--- src/rtl/comparator_pkg.sv ---
// Shared definitions for comparator response checkers: sweep FSM states,
// the flag triple a comparator reports, and the golden unsigned compare.
package comparator_pkg;

  // Widest operand the golden compare accepts; narrower operands are zero-extended.
  localparam int unsigned MAX_W = 16;

  typedef enum logic [2:0] {
    ST_IDLE  = 3'd0,
    ST_DRIVE = 3'd1,
    ST_WAIT  = 3'd2,
    ST_CHECK = 3'd3,
    ST_DONE  = 3'd4
  } bist_state_t;

  typedef struct packed {
    logic e;
    logic g;
    logic l;
  } cmp_flags_t;

  // Reference response of an ideal unsigned magnitude comparator.
  function automatic cmp_flags_t golden_compare(input logic [MAX_W-1:0] a,
                                                input logic [MAX_W-1:0] b);
    cmp_flags_t f;
    f.e = (a == b);
    f.g = (a > b);
    f.l = (a < b);
    return f;
  endfunction

endpackage

--- src/rtl/comparator_golden.sv ---
// Combinational golden model of a WIDTH-bit unsigned comparator. Fed the
// operands currently presented to the comparator under test.
module comparator_golden
  import comparator_pkg::*;
#(
  parameter int WIDTH = 2
) (
  input  logic [WIDTH-1:0] a,
  input  logic [WIDTH-1:0] b,
  output logic             exp_e,
  output logic             exp_g,
  output logic             exp_l
);

  cmp_flags_t flags;

  // Evaluate the ideal response for the current operand pair.
  always_comb begin
    flags = golden_compare(MAX_W'(a), MAX_W'(b));
  end

  assign exp_e = flags.e;
  assign exp_g = flags.g;
  assign exp_l = flags.l;

endmodule

--- src/rtl/comparator_2bit_bist.sv ---
// On-chip response checker for a WIDTH-bit comparator. A start pulse sweeps
// every {a,b} pair in ascending order, waits SETTLE cycles per vector, then
// compares e/g/l with the golden model. Reports a saturating error count,
// the first failing vector and an overall pass flag.
module comparator_2bit_bist
  import comparator_pkg::*;
#(
  parameter int WIDTH  = 2,
  parameter int SETTLE = 1,
  parameter int ERR_W  = 5
) (
  input  logic                 clk,
  input  logic                 rst_n,
  input  logic                 start,
  output logic [WIDTH-1:0]     a_out,
  output logic [WIDTH-1:0]     b_out,
  input  logic                 e_in,
  input  logic                 g_in,
  input  logic                 l_in,
  output logic                 busy,
  output logic                 done,
  output logic                 pass,
  output logic [ERR_W-1:0]     err_count,
  output logic [2*WIDTH-1:0]   first_fail_vec,
  output logic                 first_fail_valid
);

  localparam int VW = 2 * WIDTH;
  // One spare bit so the terminal vector is compared explicitly, never wrapped.
  localparam int CW = VW + 1;
  localparam logic [CW-1:0]    LAST_VEC    = CW'((1 << VW) - 1);
  localparam int SW = (SETTLE > 1) ? $clog2(SETTLE) : 1;
  localparam logic [SW-1:0]    SETTLE_LAST = SW'((SETTLE > 0) ? SETTLE - 1 : 0);
  localparam logic [ERR_W-1:0] ERR_MAX     = '1;

  bist_state_t      state;
  logic [CW-1:0]    vec;
  logic [SW-1:0]    settle_cnt;
  logic             exp_e;
  logic             exp_g;
  logic             exp_l;
  logic             mismatch;
  logic [ERR_W-1:0] err_inc;

  comparator_golden #(
    .WIDTH (WIDTH)
  ) u_golden (
    .a     (a_out),
    .b     (b_out),
    .exp_e (exp_e),
    .exp_g (exp_g),
    .exp_l (exp_l)
  );

  // Flag any difference from the golden triple and form the saturated next count.
  // NOTE: every signal written here gets a value on every path, so no latch is inferred.
  always_comb begin
    mismatch = (e_in != exp_e) || (g_in != exp_g) || (l_in != exp_l);
    err_inc  = (err_count == ERR_MAX) ? err_count : err_count + ERR_W'(1);
  end

  // Sweep FSM with registered operands, status flags and result registers.
  // NOTE: state is updated with non-blocking assignments so every register sees pre-edge values.
  always_ff @(posedge clk or negedge rst_n) begin
    if (!rst_n) begin
      state            <= ST_IDLE;
      vec              <= '0;
      settle_cnt       <= '0;
      a_out            <= '0;
      b_out            <= '0;
      busy             <= 1'b0;
      done             <= 1'b0;
      pass             <= 1'b0;
      err_count        <= '0;
      first_fail_vec   <= '0;
      first_fail_valid <= 1'b0;
    end else begin
      case (state)
        ST_IDLE, ST_DONE: begin
          // Operands keep their last value until the first new vector is driven.
          if (start) begin
            state            <= ST_DRIVE;
            vec              <= '0;
            err_count        <= '0;
            first_fail_vec   <= '0;
            first_fail_valid <= 1'b0;
            busy             <= 1'b1;
            done             <= 1'b0;
            pass             <= 1'b0;
          end
        end

        ST_DRIVE: begin
          {a_out, b_out} <= vec[VW-1:0];
          settle_cnt     <= '0;
          state          <= (SETTLE == 0) ? ST_CHECK : ST_WAIT;
        end

        ST_WAIT: begin
          if (settle_cnt == SETTLE_LAST) begin
            state <= ST_CHECK;
          end else begin
            settle_cnt <= settle_cnt + SW'(1);
          end
        end

        ST_CHECK: begin
          if (mismatch) begin
            err_count <= err_inc;
            if (!first_fail_valid) begin
              first_fail_vec   <= vec[VW-1:0];
              first_fail_valid <= 1'b1;
            end
          end
          if (vec == LAST_VEC) begin
            state <= ST_DONE;
            busy  <= 1'b0;
            done  <= 1'b1;
            // Saturation never wraps to zero, so this equals (final err_count == 0).
            pass  <= !mismatch && (err_count == '0);
          end else begin
            vec   <= vec + CW'(1);
            state <= ST_DRIVE;
          end
        end

        default: begin
          state <= ST_IDLE;
          busy  <= 1'b0;
          done  <= 1'b0;
          pass  <= 1'b0;
        end
      endcase
    end
  end

endmodule

--- config.mk ---
export PLATFORM = asap7
export DESIGN_NAME = comparator_2bit_bist
export DESIGN_NICKNAME = d
export VERILOG_FILES = /design/src/rtl/comparator_pkg.sv /design/src/rtl/comparator_golden.sv /design/src/rtl/comparator_2bit_bist.sv
export SDC_FILE = /design/constraint.sdc
export NUM_CORES = 1
export LEC_CHECK = 0
export ABC_AREA = 1
export BUFFER_PORTS_ARGS = -buffer_cell BUFx2_ASAP7_75t_R
export CORE_AREA = 1.5 1.5 9.4 7.6
export CORNER = TC
export CTS_BUF_LIST = BUFx4_ASAP7_75t_R BUFx8_ASAP7_75t_R
export CTS_CLUSTER_SIZE = 10
export DETAILED_ROUTE_END_ITERATION = 12
export DIE_AREA = 0 0 10.9 9.1
export PLACE_DENSITY = 0.84
export SLEW_MARGIN = 0
export SYNTH_ARGS = -nofsm -noshare
export SYNTH_HDL_FRONTEND = slang
export SYNTH_SLANG_ARGS = --single-unit
--- constraint.sdc ---
# times in ps, capacitances in fF
create_clock -name clk -period 380 [get_ports clk]
set_input_delay 19 -clock clk [delete_from_list [all_inputs] [get_ports clk]]
set_output_delay 19 -clock clk [all_outputs]
set_load 1 [all_outputs]
--- asap7_excerpts/config.mk ---
# From asap7/config.mk (excerpt)
# The design's config.mk overrides what is set with ?=.
export DONT_USE_CELLS          = *x1p*_ASAP7* *xp*_ASAP7*
export DONT_USE_CELLS          += SDF* ICG*
export IO_PLACER_H             ?= M4
export IO_PLACER_V             ?= M5
export PLACE_DENSITY ?= 0.60
export MIN_ROUTING_LAYER       ?= M2
export MIN_CLK_ROUTING_LAYER   ?= M4
export MAX_ROUTING_LAYER       ?= M7
--- asap7_excerpts/tech.lef ---
# From asap7/lef/asap7_tech_1x_201209.lef (excerpt)
LAYER M1
  TYPE ROUTING ;
  DIRECTION VERTICAL ;
  PITCH 0.036 ;
  WIDTH 0.018 ;
END M1
LAYER M2
  TYPE ROUTING ;
  DIRECTION HORIZONTAL ;
  WIDTH 0.018 ;
  PITCH 0.045 0.036 ;
END M2
LAYER M3
  TYPE ROUTING ;
  DIRECTION VERTICAL ;
  PITCH 0.036 ;
  WIDTH 0.018 ;
END M3
LAYER M4
  TYPE ROUTING ;
  DIRECTION HORIZONTAL ;
  PITCH 0.048 ;
  WIDTH 0.024 ;
END M4
LAYER M5
  TYPE ROUTING ;
  DIRECTION VERTICAL ;
  PITCH 0.048 ;
  WIDTH 0.024 ;
END M5
LAYER M6
  TYPE ROUTING ;
  DIRECTION HORIZONTAL ;
  PITCH 0.064 ;
  WIDTH 0.032 ;
END M6
LAYER M7
  TYPE ROUTING ;
  DIRECTION VERTICAL ;
  PITCH 0.064 ;
  WIDTH 0.032 ;
  TYPE ROUTING ;
  DIRECTION VERTICAL ;
END M7
# From asap7/lef/asap7sc7p5t_28_R_1x_220121a.lef (excerpt)
SITE asap7sc7p5t
  CLASS CORE ;
  SIZE 0.054 BY 0.270 ;
END asap7sc7p5t
--- asap7_excerpts/setRC.tcl ---
# From asap7/setRC.tcl (excerpt)
# kohm/um and fF/um, for estimates until the routed wires are extracted.
set_layer_rc -layer M2 -resistance 4.62311E-02 -capacitance 1.84542E-01
set_layer_rc -layer M3 -resistance 3.63251E-02 -capacitance 1.53955E-01
set_layer_rc -layer M4 -resistance 2.03083E-02 -capacitance 1.89434E-01
set_layer_rc -layer M5 -resistance 1.93005E-02 -capacitance 1.71593E-01
set_layer_rc -layer M6 -resistance 1.18619E-02 -capacitance 1.76146E-01
set_layer_rc -layer M7 -resistance 1.25311E-02 -capacitance 1.47030E-01
set_wire_rc -signal -resistance 3.23151E-02 -capacitance 1.73323E-01
set_wire_rc -clock -resistance 5.13971E-02 -capacitance 1.44549E-01
--- asap7_excerpts/cells.lib ---
/* Excerpt of the cell library that the flow read, with its values unchanged. Cells: for some kinds
   of gate, the type with the most total area after synthesis (run 1). Some cells of the worst setup
   path after synthesis (run 1) are included. Delay tables are given for some arcs of that path, cut
   to the rows and columns near its slews and loads. Where several tables fit an arc's edges, the
   slowest sets its delay; tables that set no delay on this path are left out. Units and nominal
   conditions, the same in each file, are given once. Everything else is left out. */
/* asap7/lib/NLDM/asap7sc7p5t_AO_RVT_TT_nldm_211120.lib.gz */
library (asap7sc7p5t_AO_RVT_TT_nldm_211120) {
  delay_model : table_lookup;
  capacitive_load_unit (1,ff);
  leakage_power_unit : "1pW";
  time_unit : "1ps";
  voltage_unit : "1V";
  input_threshold_pct_fall : 50;
  input_threshold_pct_rise : 50;
  nom_temperature : 25;
  nom_voltage : 0.7;
  output_threshold_pct_fall : 50;
  output_threshold_pct_rise : 50;
  slew_lower_threshold_pct_fall : 10;
  slew_lower_threshold_pct_rise : 10;
  slew_upper_threshold_pct_fall : 90;
  slew_upper_threshold_pct_rise : 90;
  operating_conditions (PVT_0P7V_25C) {
    process : 1;
    temperature : 25;
    voltage : 0.7;
  }
  lu_table_template (delay_template_7x7_x1) {
    variable_1 : input_net_transition;
    variable_2 : total_output_net_capacitance;
  }
  cell (AOI21x1_ASAP7_75t_R) {
    area : 0.11664;
    pin (Y) {
      direction : output;
      function : "(!A1 * !B) + (!A2 * !B)";
      timing () {
        related_pin : "A2";
        timing_sense : negative_unate;
        timing_type : combinational;
        cell_rise (delay_template_7x7_x1) {
          index_1 ("10, 20, 40");
          index_2 ("0.72, 1.44, 2.88, 5.76, 11.52, 23.04");
          values ( \
            "11.6247, 14.4887, 20.0967, 31.2791, 53.5571, 98.0454", \
            "14.1163, 17.1697, 22.8172, 33.9947, 56.2696, 100.784", \
            "17.6764, 21.3561, 27.8388, 39.3208, 61.6117, 106.311" \
          );
        }
      }
    }
    pin (A1) {
      direction : input;
      capacitance : 1.11252;
      rise_capacitance : 1.09883;
      fall_capacitance : 1.11252;
    }
    pin (A2) {
      direction : input;
      capacitance : 0.963289;
      rise_capacitance : 0.963289;
      fall_capacitance : 0.962465;
    }
    pin (B) {
      direction : input;
      capacitance : 1.13437;
      rise_capacitance : 1.13437;
      fall_capacitance : 1.1324;
    }
  }
}
/* asap7/lib/NLDM/asap7sc7p5t_INVBUF_RVT_TT_nldm_220122.lib.gz */
library (asap7sc7p5t_INVBUF_RVT_TT_nldm_211120) {
  cell (INVx1_ASAP7_75t_R) {
    area : 0.04374;
    leakage_power () {
      value : 51.1588;
    }
    pin (Y) {
      direction : output;
      function : "!A";
    }
    pin (A) {
      direction : input;
      capacitance : 0.619928;
      rise_capacitance : 0.619928;
      fall_capacitance : 0.619647;
    }
  }
}
/* asap7/lib/NLDM/asap7sc7p5t_OA_RVT_TT_nldm_211120.lib.gz */
library (asap7sc7p5t_OA_RVT_TT_nldm_211120) {
  cell (OAI21x1_ASAP7_75t_R) {
    area : 0.11664;
    leakage_power () {
      value : 140.085;
    }
    pin (Y) {
      direction : output;
      function : "(!A1 * !A2) + (!B)";
    }
    pin (A1) {
      direction : input;
      capacitance : 1.1124;
      rise_capacitance : 1.1124;
      fall_capacitance : 1.09705;
    }
    pin (A2) {
      direction : input;
      capacitance : 0.952497;
      rise_capacitance : 0.952497;
      fall_capacitance : 0.952422;
    }
    pin (B) {
      direction : input;
      capacitance : 1.25069;
      rise_capacitance : 1.24855;
      fall_capacitance : 1.25069;
    }
  }
}
/* asap7/lib/NLDM/asap7sc7p5t_SEQ_RVT_TT_nldm_220123.lib */
library (asap7sc7p5t_SEQ_RVT_TT_nldm_220123) {
  lu_table_template (delay_template_7x7) {
    variable_1 : input_net_transition;
    variable_2 : total_output_net_capacitance;
  }
  cell (DFFASRHQNx1_ASAP7_75t_R) {
    area : 0.37908;
    leakage_power () {
      value : 288.555;
    }
    pin (QN) {
      direction : output;
      function : "IQN";
      timing () {
        related_pin : "CLK";
        timing_sense : non_unate;
        timing_type : rising_edge;
        cell_fall (delay_template_7x7) {
          index_1 ("5, 10");
          index_2 ("2.88, 5.76");
          values ( \
            "67.2161, 80.6453", \
            "68.9454, 82.3745" \
          );
        }
      }
    }
    pin (CLK) {
      direction : input;
      capacitance : 0.462899;
      rise_capacitance : 0.462899;
      fall_capacitance : 0.461096;
    }
    pin (D) {
      direction : input;
      capacitance : 0.561679;
      rise_capacitance : 0.561679;
      fall_capacitance : 0.558755;
    }
    pin (RESETN) {
      direction : input;
      capacitance : 0.73979;
      rise_capacitance : 0.73979;
      fall_capacitance : 0.737324;
    }
    pin (SETN) {
      direction : input;
      capacitance : 1.07945;
      rise_capacitance : 1.07724;
      fall_capacitance : 1.07945;
    }
    ff (IQN,IQNN) {
      clear : "!SETN";
      clocked_on : "CLK";
      next_state : "!D";
      preset : "!RESETN";
    }
  }
}
/* asap7/lib/NLDM/asap7sc7p5t_SIMPLE_RVT_TT_nldm_211120.lib.gz */
library (asap7sc7p5t_SIMPLE_RVT_TT_nldm_211120) {
  lu_table_template (delay_template_7x7_x1) {
    variable_1 : input_net_transition;
    variable_2 : total_output_net_capacitance;
  }
  cell (NAND2x1_ASAP7_75t_R) {
    area : 0.08748;
    leakage_power () {
      value : 91.2355;
    }
    pin (Y) {
      direction : output;
      function : "(!A) + (!B)";
      timing () {
        related_pin : "B";
        timing_sense : negative_unate;
        timing_type : combinational;
        cell_fall (delay_template_7x7_x1) {
          index_1 ("10, 20, 40, 80");
          index_2 ("0.72, 1.44, 2.88, 5.76");
          values ( \
            "8.14373, 10.2745, 14.4145, 22.6994", \
            "10.2158, 13.1088, 17.7457, 25.9856", \
            "12.9037, 16.8992, 23.1671, 32.7547", \
            "15.9811, 21.3879, 30.0204, 43.0511" \
          );
        }
      }
    }
    pin (A) {
      direction : input;
      capacitance : 0.990183;
      rise_capacitance : 0.990183;
      fall_capacitance : 0.953971;
    }
    pin (B) {
      direction : input;
      capacitance : 0.990331;
      rise_capacitance : 0.988843;
      fall_capacitance : 0.990331;
    }
  }
  cell (XNOR2x1_ASAP7_75t_R) {
    area : 0.17496;
    pin (Y) {
      direction : output;
      function : "(A * B) + (!A * !B)";
      timing () {
        related_pin : "B";
        timing_sense : positive_unate;
        timing_type : combinational;
        when : "A";
        cell_rise (delay_template_7x7_x1) {
          index_1 ("20, 40");
          index_2 ("2.88, 5.76, 11.52");
          values ( \
            "28.4191, 34.6626, 46.3444", \
            "32.3506, 38.7145, 50.4464" \
          );
        }
      }
    }
    pin (A) {
      direction : input;
      capacitance : 1.51956;
      rise_capacitance : 1.48636;
      fall_capacitance : 1.51956;
    }
    pin (B) {
      direction : input;
      capacitance : 1.51635;
      rise_capacitance : 1.50544;
      fall_capacitance : 1.51635;
    }
  }
}
The excerpt's cells in the synthesized netlist (run 1)
{"cell": "DFFASRHQNx1", "n": 25, "total_area_um2": 9.477}
{"cell": "NAND2x1", "n": 20, "total_area_um2": 1.750}
{"cell": "OAI21x1", "n": 13, "total_area_um2": 1.516}
{"cell": "INVx1", "n": 28, "total_area_um2": 1.225}
{"cell": "AOI21x1", "n": 7, "total_area_um2": 0.816}
{"cell": "XNOR2x1", "n": 1, "total_area_um2": 0.175}
{"cell": "types not in the excerpt (22)", "n": 83, "total_area_um2": 9.069}
{"cell": "all cells", "n": 177, "total_area_um2": 24.028}

Slew, load and delay along the worst setup path after synthesis (run 1)
No wires, ideal clock.
{"block": "synth_launch", "path_type": "reg-to-reg", "launch_clock_arrival_ps": 0.0}
{"cell": "DFFASRHQNx1", "pins": "CLK -> QN", "edge_in_out": "rise -> fall", "input_slew_ps": 0.0, "output_load_fF": 5.16, "cell_delay_ps": 76.1, "t_out_ps": 76.1}
{"cell": "INVx2", "pins": "A -> Y", "edge_in_out": "fall -> rise", "input_slew_ps": 52.6, "output_load_fF": 2.97, "cell_delay_ps": 22.6, "t_out_ps": 98.7}
{"cell": "NAND2x1", "pins": "B -> Y", "edge_in_out": "rise -> fall", "input_slew_ps": 26.0, "output_load_fF": 1.95, "cell_delay_ps": 16.1, "t_out_ps": 114.8}
{"cell": "AOI21x1", "pins": "A2 -> Y", "edge_in_out": "fall -> rise", "input_slew_ps": 21.5, "output_load_fF": 1.51, "cell_delay_ps": 17.7, "t_out_ps": 132.6}
{"cell": "XNOR2x1", "pins": "B -> Y", "edge_in_out": "rise -> rise", "input_slew_ps": 21.8, "output_load_fF": 3.00, "cell_delay_ps": 29.0, "t_out_ps": 161.6}
{"cell": "NAND3x2", "pins": "C -> Y", "edge_in_out": "rise -> fall", "input_slew_ps": 33.9, "output_load_fF": 3.26, "cell_delay_ps": 16.8, "t_out_ps": 178.4}
{"cell": "AOI21x1", "pins": "A2 -> Y", "edge_in_out": "fall -> rise", "input_slew_ps": 20.5, "output_load_fF": 7.62, "cell_delay_ps": 41.3, "t_out_ps": 219.7}
{"cell": "OAI21x1", "pins": "A2 -> Y", "edge_in_out": "rise -> fall", "input_slew_ps": 72.7, "output_load_fF": 1.85, "cell_delay_ps": 22.6, "t_out_ps": 242.3}
{"cell": "NAND2x2", "pins": "A -> Y", "edge_in_out": "fall -> rise", "input_slew_ps": 26.2, "output_load_fF": 0.56, "cell_delay_ps": 15.3, "t_out_ps": 257.7}
{"block": "synth_capture", "t_arrival_ps": 257.7, "required_time_ps": 357.2, "setup_slack_ps": 99.6}

==> impl_metrics.ini, run 1 <==
[worst_setup_path]
crit_top_cell = AOI21x1
cp_slowest_cell = DFFASRHQNx1
critPathMaxStageDelay_ps = 110
worstPathRequired_ps = 417
crit_buf_inv = 1
critPathTopFamily = flip-flops
crit_fanout = 8
crit_chain = INVx11 -> NOR2x2 -> AOI21x1 -> XOR2x1 -> NAND3x2 -> AOI21x1 -> OAI21x1 -> NAND2x2
path_class = flop to flop
critical_path_arrival_ps = 361
endpoint_kind = flop
crit_path_start_kind = flop

[flow_run]
cap_violations = 0

[logic_synthesis]
ys_seq_area_share_pct = 39.4
synth_ff_type = DFFASRHQNx1
synth-async-reset-ratio_pct = 100
ys_warn_count = 1
synth_comb_area_leader = simple AND/OR/NAND/NOR gates
synth_cell_type_count = 28
ys_ff_latch = 25
synth_area_sq_um = 24.0
postSynthAreaPerCell_sq_um = 0.136
synth_compound_area_share_pct = 16.4
yosys.area_share.adder_pct = 0
syn_inst = 177
synthSimpleGateAreaFrac_pct = 31.4
synthXorXnorAreaFrac_pct = 1.46

[placement]
port_buffers = 22
hpwl_microns = 326
dp_cells = 262
place.gp.congestion = 0.508
dpl_worst_slack_ps = 57.4

[floorplan]
die_x_microns = 10.9
die_h_microns = 9.10
initial_core_util_pct = 51.3
io_pins = 23
rows = 22
die-area_sq_um = 99.2
design.core.area_sq_um = 46.8

[sta]
setup_slack_ps = 56.9
period_needed_ps = 323
post-route-period-util_pct = 85.0
rsz0062_at_grt = false
drv_slew = 0
final-setup-viol-count = 0
finClkSkew_ps = 2.83
tns_ps = 0
fmax_mhz = 3090
hold_violations = 0
tightestPinTransition_ps = 118
max-slew-margin-rel_pct = 63.0

[power]
p_total_uw = 392
ir_worst_vdd_mv = 5.15
power_density_nw_per_um2 = 14100
leakage_nw = 19.9

[layout]
final_util_pct = 59.5
layout_commonest_cell = INVx1
fin_nets = 232
multi_input_area_sq_um = 11.9
nFillCells = 274
stdcell_count = 269
drive_above_1_share_pct = 29.8
seq_area_sq_um = 9.48
syn_to_final_growth_pct = 15.9
num_antenna_cells = 0
layout_common_cells = INVx1, DFFASRHQNx1, TIEHIx1, BUFx2, NAND2x1

[grt]
grt_pass1_vias = 1474
grt_util_all_layers_pct = 5.14
grt_max_degree = 26
grt_overflow = 0
grt_pass1_wl_microns = 668

[route]
drc = 0
drtAntennaViolNets = 0
vias = 1507
routed_wirelength_microns = 395
drt_first_pass_iters = 2
routedWlPerCell_microns = 1.47
drt_iter0_drc = 20
post_drt_via_cell_ratio = 5.60

[clock_tree]
clk_pin_slew_ps = 26
cts-hold-fix-buffers = 3
clock_latency_ps = 54
cts_setup_buffers = 0
tritoncts = built
clockRootBuffer = BUFx4
htree_num_levels = 1
cts_buffers = 3
cts.path.max_buffers = 2
cts_sinks = 25
postCtsResizedCells = 0

[min_path]
hp-class = input port to asynchronous set/reset pin

[outcome]
status = completed
worst min-delay path, stage by stage:
cell and delay [ps]:
BUFx2 13, BUFx2 16, BUFx2 54
flip-flops by register name, summed over array words and instances (netlist names):
signal,cells
first_fail_valid,1
done,1
state,3
b_out,2
a_out,2
pass,1
busy,1
vec,5
first_fail_vec,4
err_count,5
cells in the mapped netlist (2+ instances only):
master,count,area [sq um]
AND2x2,11,0.962
AND3x1,7,0.612
AO21x1,9,0.787
AOI21x1,7,0.816
AOI22x1,2,0.292
BUFx12f,2,0.525
BUFx2,3,0.219
DFFASRHQNx1,25,9.48
INVx1,28,1.22
INVx2,3,0.175
NAND2x1,20,1.75
NAND2x2,12,1.75
NAND3x1,2,0.321
NOR2x1,13,1.14
NOR2x2,2,0.292
OA21x2,4,0.408
OAI21x1,13,1.52
OR3x1,4,0.350
cell families (layout without fill, tap and decap cells):
logic type,count (synthesis),after routing
buffers and inverters,40,64
other,1,25
XOR/XNOR,2,2
flip-flops,25,25
AND/OR/NAND/NOR,73,73
AO/OA/AOI/OAI,36,36
power by group:
| part | total (mW) | switching [mW] | internal, mW | leakage (nW) |
|---|---|---|---|---|
| clock network | 0.0419 | 0.0229 | 0.0190 | 0.477 |
| registers | 0.119 | 0.0274 | 0.0915 | 3.87 |
| logic | 0.231 | 0.142 | 0.0886 | 15.5 |
metrics by stage:
stage	hold slack [ps]	instance area, sq um
after floorplan	-2.16	25.1
after global placement	39.2	27.2
after detailed placement	41.0	27.2
after CTS	10.1	27.8
after global routing	11.7	27.8
final	8.68	27.8
final timing paths:
check                                    startpoint                            end  slack [ps]  cells after the start
min in group clk                              start           state[2]$_DFFE_PN0P_          13                      5
setup reg to reg               a_out[1]$_DFFE_PN0P_  first_fail_vec[2]$_DFFE_PN0P_          57                      8
max in group asynchronous                     rst_n               busy$_DFFE_PN0P_         345                      3
setup / recovery               a_out[1]$_DFFE_PN0P_  first_fail_vec[2]$_DFFE_PN0P_          57                      8
hold / removal                                rst_n       err_count[3]$_DFFE_PN0P_           9                      3
hold reg to reg            err_count[4]$_DFFE_PN0P_       err_count[4]$_DFFE_PN0P_          58                      1
layout make-up:
class | instances | area share [%]
clock buffers | 4 | 1.47
inverters | 35 | 6.86
multi-input cells | 111 | 42.6
flip-flops and latches | 25 | 34.0
well taps | 44 | 4.61
tie cells | 25 | 3.93
repair buffers | 25 | 6.54
metal layers:
| metal | track usage (%) | wire, microns |
|---|---|---|
| M2 | 11.7 | 159 |
| M5 | 0.883 | 12 |
| M4 | 1.78 | 32 |
| M7 | 0 | 0 |
| M3 | 10.5 | 191 |
| M6 | 0 | 0 |
Note: power is estimated with default switching activity, not from simulation.
==> run 2, diff against run 1 <==
- CORE_AREA: 1.5 1.5 9.4 7.6 -> 1.5 1.5 12 9.6
- DIE_AREA: 0 0 10.9 9.1 -> 0 0 13.5 11.1
- PLACE_DENSITY: 0.84 -> 0.57
- REMOVE_ABC_BUFFERS: default -> 1
==> run 2 against run 1 <==
Against the previous run:
- routed wire length is 3.8% higher
- count of clock-buffer cells in the layout stayed put
- sequential power is essentially flat
- non-clock buffer count did not move
- largest power group unchanged
- highest routed layer unchanged
==> impl_metrics.ini, run 2 (synthesized netlist as in run 1, its figures left out) <==
[clock_tree]
cts_setup_buffers = 0
clock_latency_ps = 54
cts.path.max_buffers = 2
clockRootBuffer = BUFx4
clk_pin_slew_ps = 27
cts_buffers = 3
cts_sinks = 25
tritoncts = built
htree_num_levels = 1

[worst_setup_path]
cp_slowest_cell = DFFASRHQNx1
crit_top_cell = AOI21x1
path_class = flop to flop
critical_path_arrival_ps = 359
crit_fanout = 8
crit_buf_inv = 1
critPathTopFamily = flip-flops
crit_chain = INVx11 -> NOR2x2 -> AOI21x1 -> XOR2x1 -> NAND3x2 -> AOI21x1 -> OAI21x1 -> NAND2x2
crit_path_start_kind = flop
endpoint_kind = flop
worstPathRequired_ps = 418
critPathMaxStageDelay_ps = 109

[sta]
final-setup-viol-count = 0
post-route-period-util_pct = 84.4
hold_violations = 0
period_needed_ps = 321
max-slew-margin-rel_pct = 63.7
tns_ps = 0
drv_slew = 0
tightestPinTransition_ps = 116
fmax_mhz = 3120
rsz0062_at_grt = false
finClkSkew_ps = 3.13

[layout]
stdcell_area_sq_um = 28.3
layout_common_cells = INVx1, DFFASRHQNx1, TIEHIx1, BUFx2, NAND2x1
syn_to_final_growth_pct = 17.6
drive_above_1_share_pct = 29.8
nFillCells = 429
layout_commonest_cell = INVx1
num_antenna_cells = 0
largestRegisters = err_count x5, vec x5, first_fail_vec x4
fin_nets = 232

[grt]
grt_max_degree = 26
grt_pass1_wl_microns = 699
grt_util_all_layers_pct = 3.61
grt_overflow = 0
grt_pass1_vias = 1462

[floorplan]
die_x_microns = 13.5
die-area_sq_um = 150
die_h_microns = 11.1
io_pins = 23
rows = 29
design.core.area_sq_um = 82.0
initial_core_util_pct = 29.3

[route]
vias = 1508
m2Wirelength_microns = 191
drt_first_pass_iters = 2
drc = 0
routedWlPerCell_microns = 1.45
drt_iter0_drc = 27
wl_m4_microns = 22
drtAntennaViolNets = 0
post_drt_via_cell_ratio = 5.33
routed_wirelength_microns = 410
top_layer = M5
m3_length_microns = 187

[power]
power_density_nw_per_um2 = 13800
ir_worst_vdd_mv = 4.00
leakage_nw = 19.9

[flow_run]
cap_violations = 0

[min_path]
hp-class = input port to asynchronous set/reset pin

[outcome]
status = completed

[placement]
place_area_sq_um = 27.6
port_buffers = 22
place.gp.congestion = 0.486
hpwl_microns = 336
[run 2: per-stage QoR]
step | worst slack, ps | total power, mW | util, % | hold WS [ps] | std cells
floorplan | 72.3 | 0.315 | - | -2.16 | 196
global placement | 61.7 | 0.351 | 33.7 | 42.6 | 276
detailed placement | 60.1 | 0.352 | 33.7 | 42.1 | 276
CTS | 58.6 | 0.396 | 34.4 | 9.78 | 283
global route | 46.1 | 0.412 | 34.4 | 9.26 | 283
finish | 59.4 | 0.390 | 34.4 | 7.14 | 283
[run 2: worst register-to-register path: stages (launching register included)]
cell and delay, ps:
DFFASRHQNx1 109, INVx11 20, NOR2x2 13, AOI21x1 20, XOR2x1 37, NAND3x2 19
AOI21x1 44, OAI21x1 26, NAND2x2 16
[run 2: final timing paths]
path,cells past startpoint,slack (ps),endpoint,start
worst max-delay path,8,59,err_count[3]$_DFFE_PN0P_,a_out[1]$_DFFE_PN0P_
worst min-delay path,3,7,err_count[1]$_DFFE_PN0P_,rst_n
worst max register to register,8,59,err_count[3]$_DFFE_PN0P_,a_out[1]$_DFFE_PN0P_
worst min register to register,1,58,first_fail_valid$_DFFE_PN0P_,first_fail_valid$_DFFE_PN0P_
max in group asynchronous,3,344,vec[4]$_DFFE_PN0P_,rst_n
min in group clk,5,10,state[2]$_DFFE_PN0P_,start
[run 2: area by class of cell]
| type | instances | area [sq um] | area share, % |
|---|---|---|---|
| clock buffer | 4 | 0.408 | 1.44 |
| inverter | 35 | 1.91 | 6.76 |
| multi-input combinational | 111 | 11.9 | 42.0 |
| sequential | 25 | 9.48 | 33.5 |
| tap | 58 | 1.69 | 5.99 |
| tie | 25 | 1.09 | 3.87 |
| timing repair buffer | 25 | 1.82 | 6.45 |
[run 2: power by group]
part | leakage [nW] | internal [mW] | switching (mW) | total (mW)
clock | 0.477 | 0.0191 | 0.0238 | 0.0429
sequential | 3.87 | 0.0914 | 0.0265 | 0.118
combinational | 15.5 | 0.0885 | 0.141 | 0.230
total | 19.9 | 0.199 | 0.191 | 0.390
[run 2: metal layers]
layer  track usage, %  vias to the layer above
M5              0.603                        0
M3               6.76                       52
M2               8.75                      833
M1                  -                      609
M7                  0                        -
M6                  0                        0
M4               1.44                       14
[run 2: what timing repair did]
item                      in CTS  in global routing
hold buffers                   3                  0
gates resized for setup        0                  0
hold endpoints to repair      26                  0
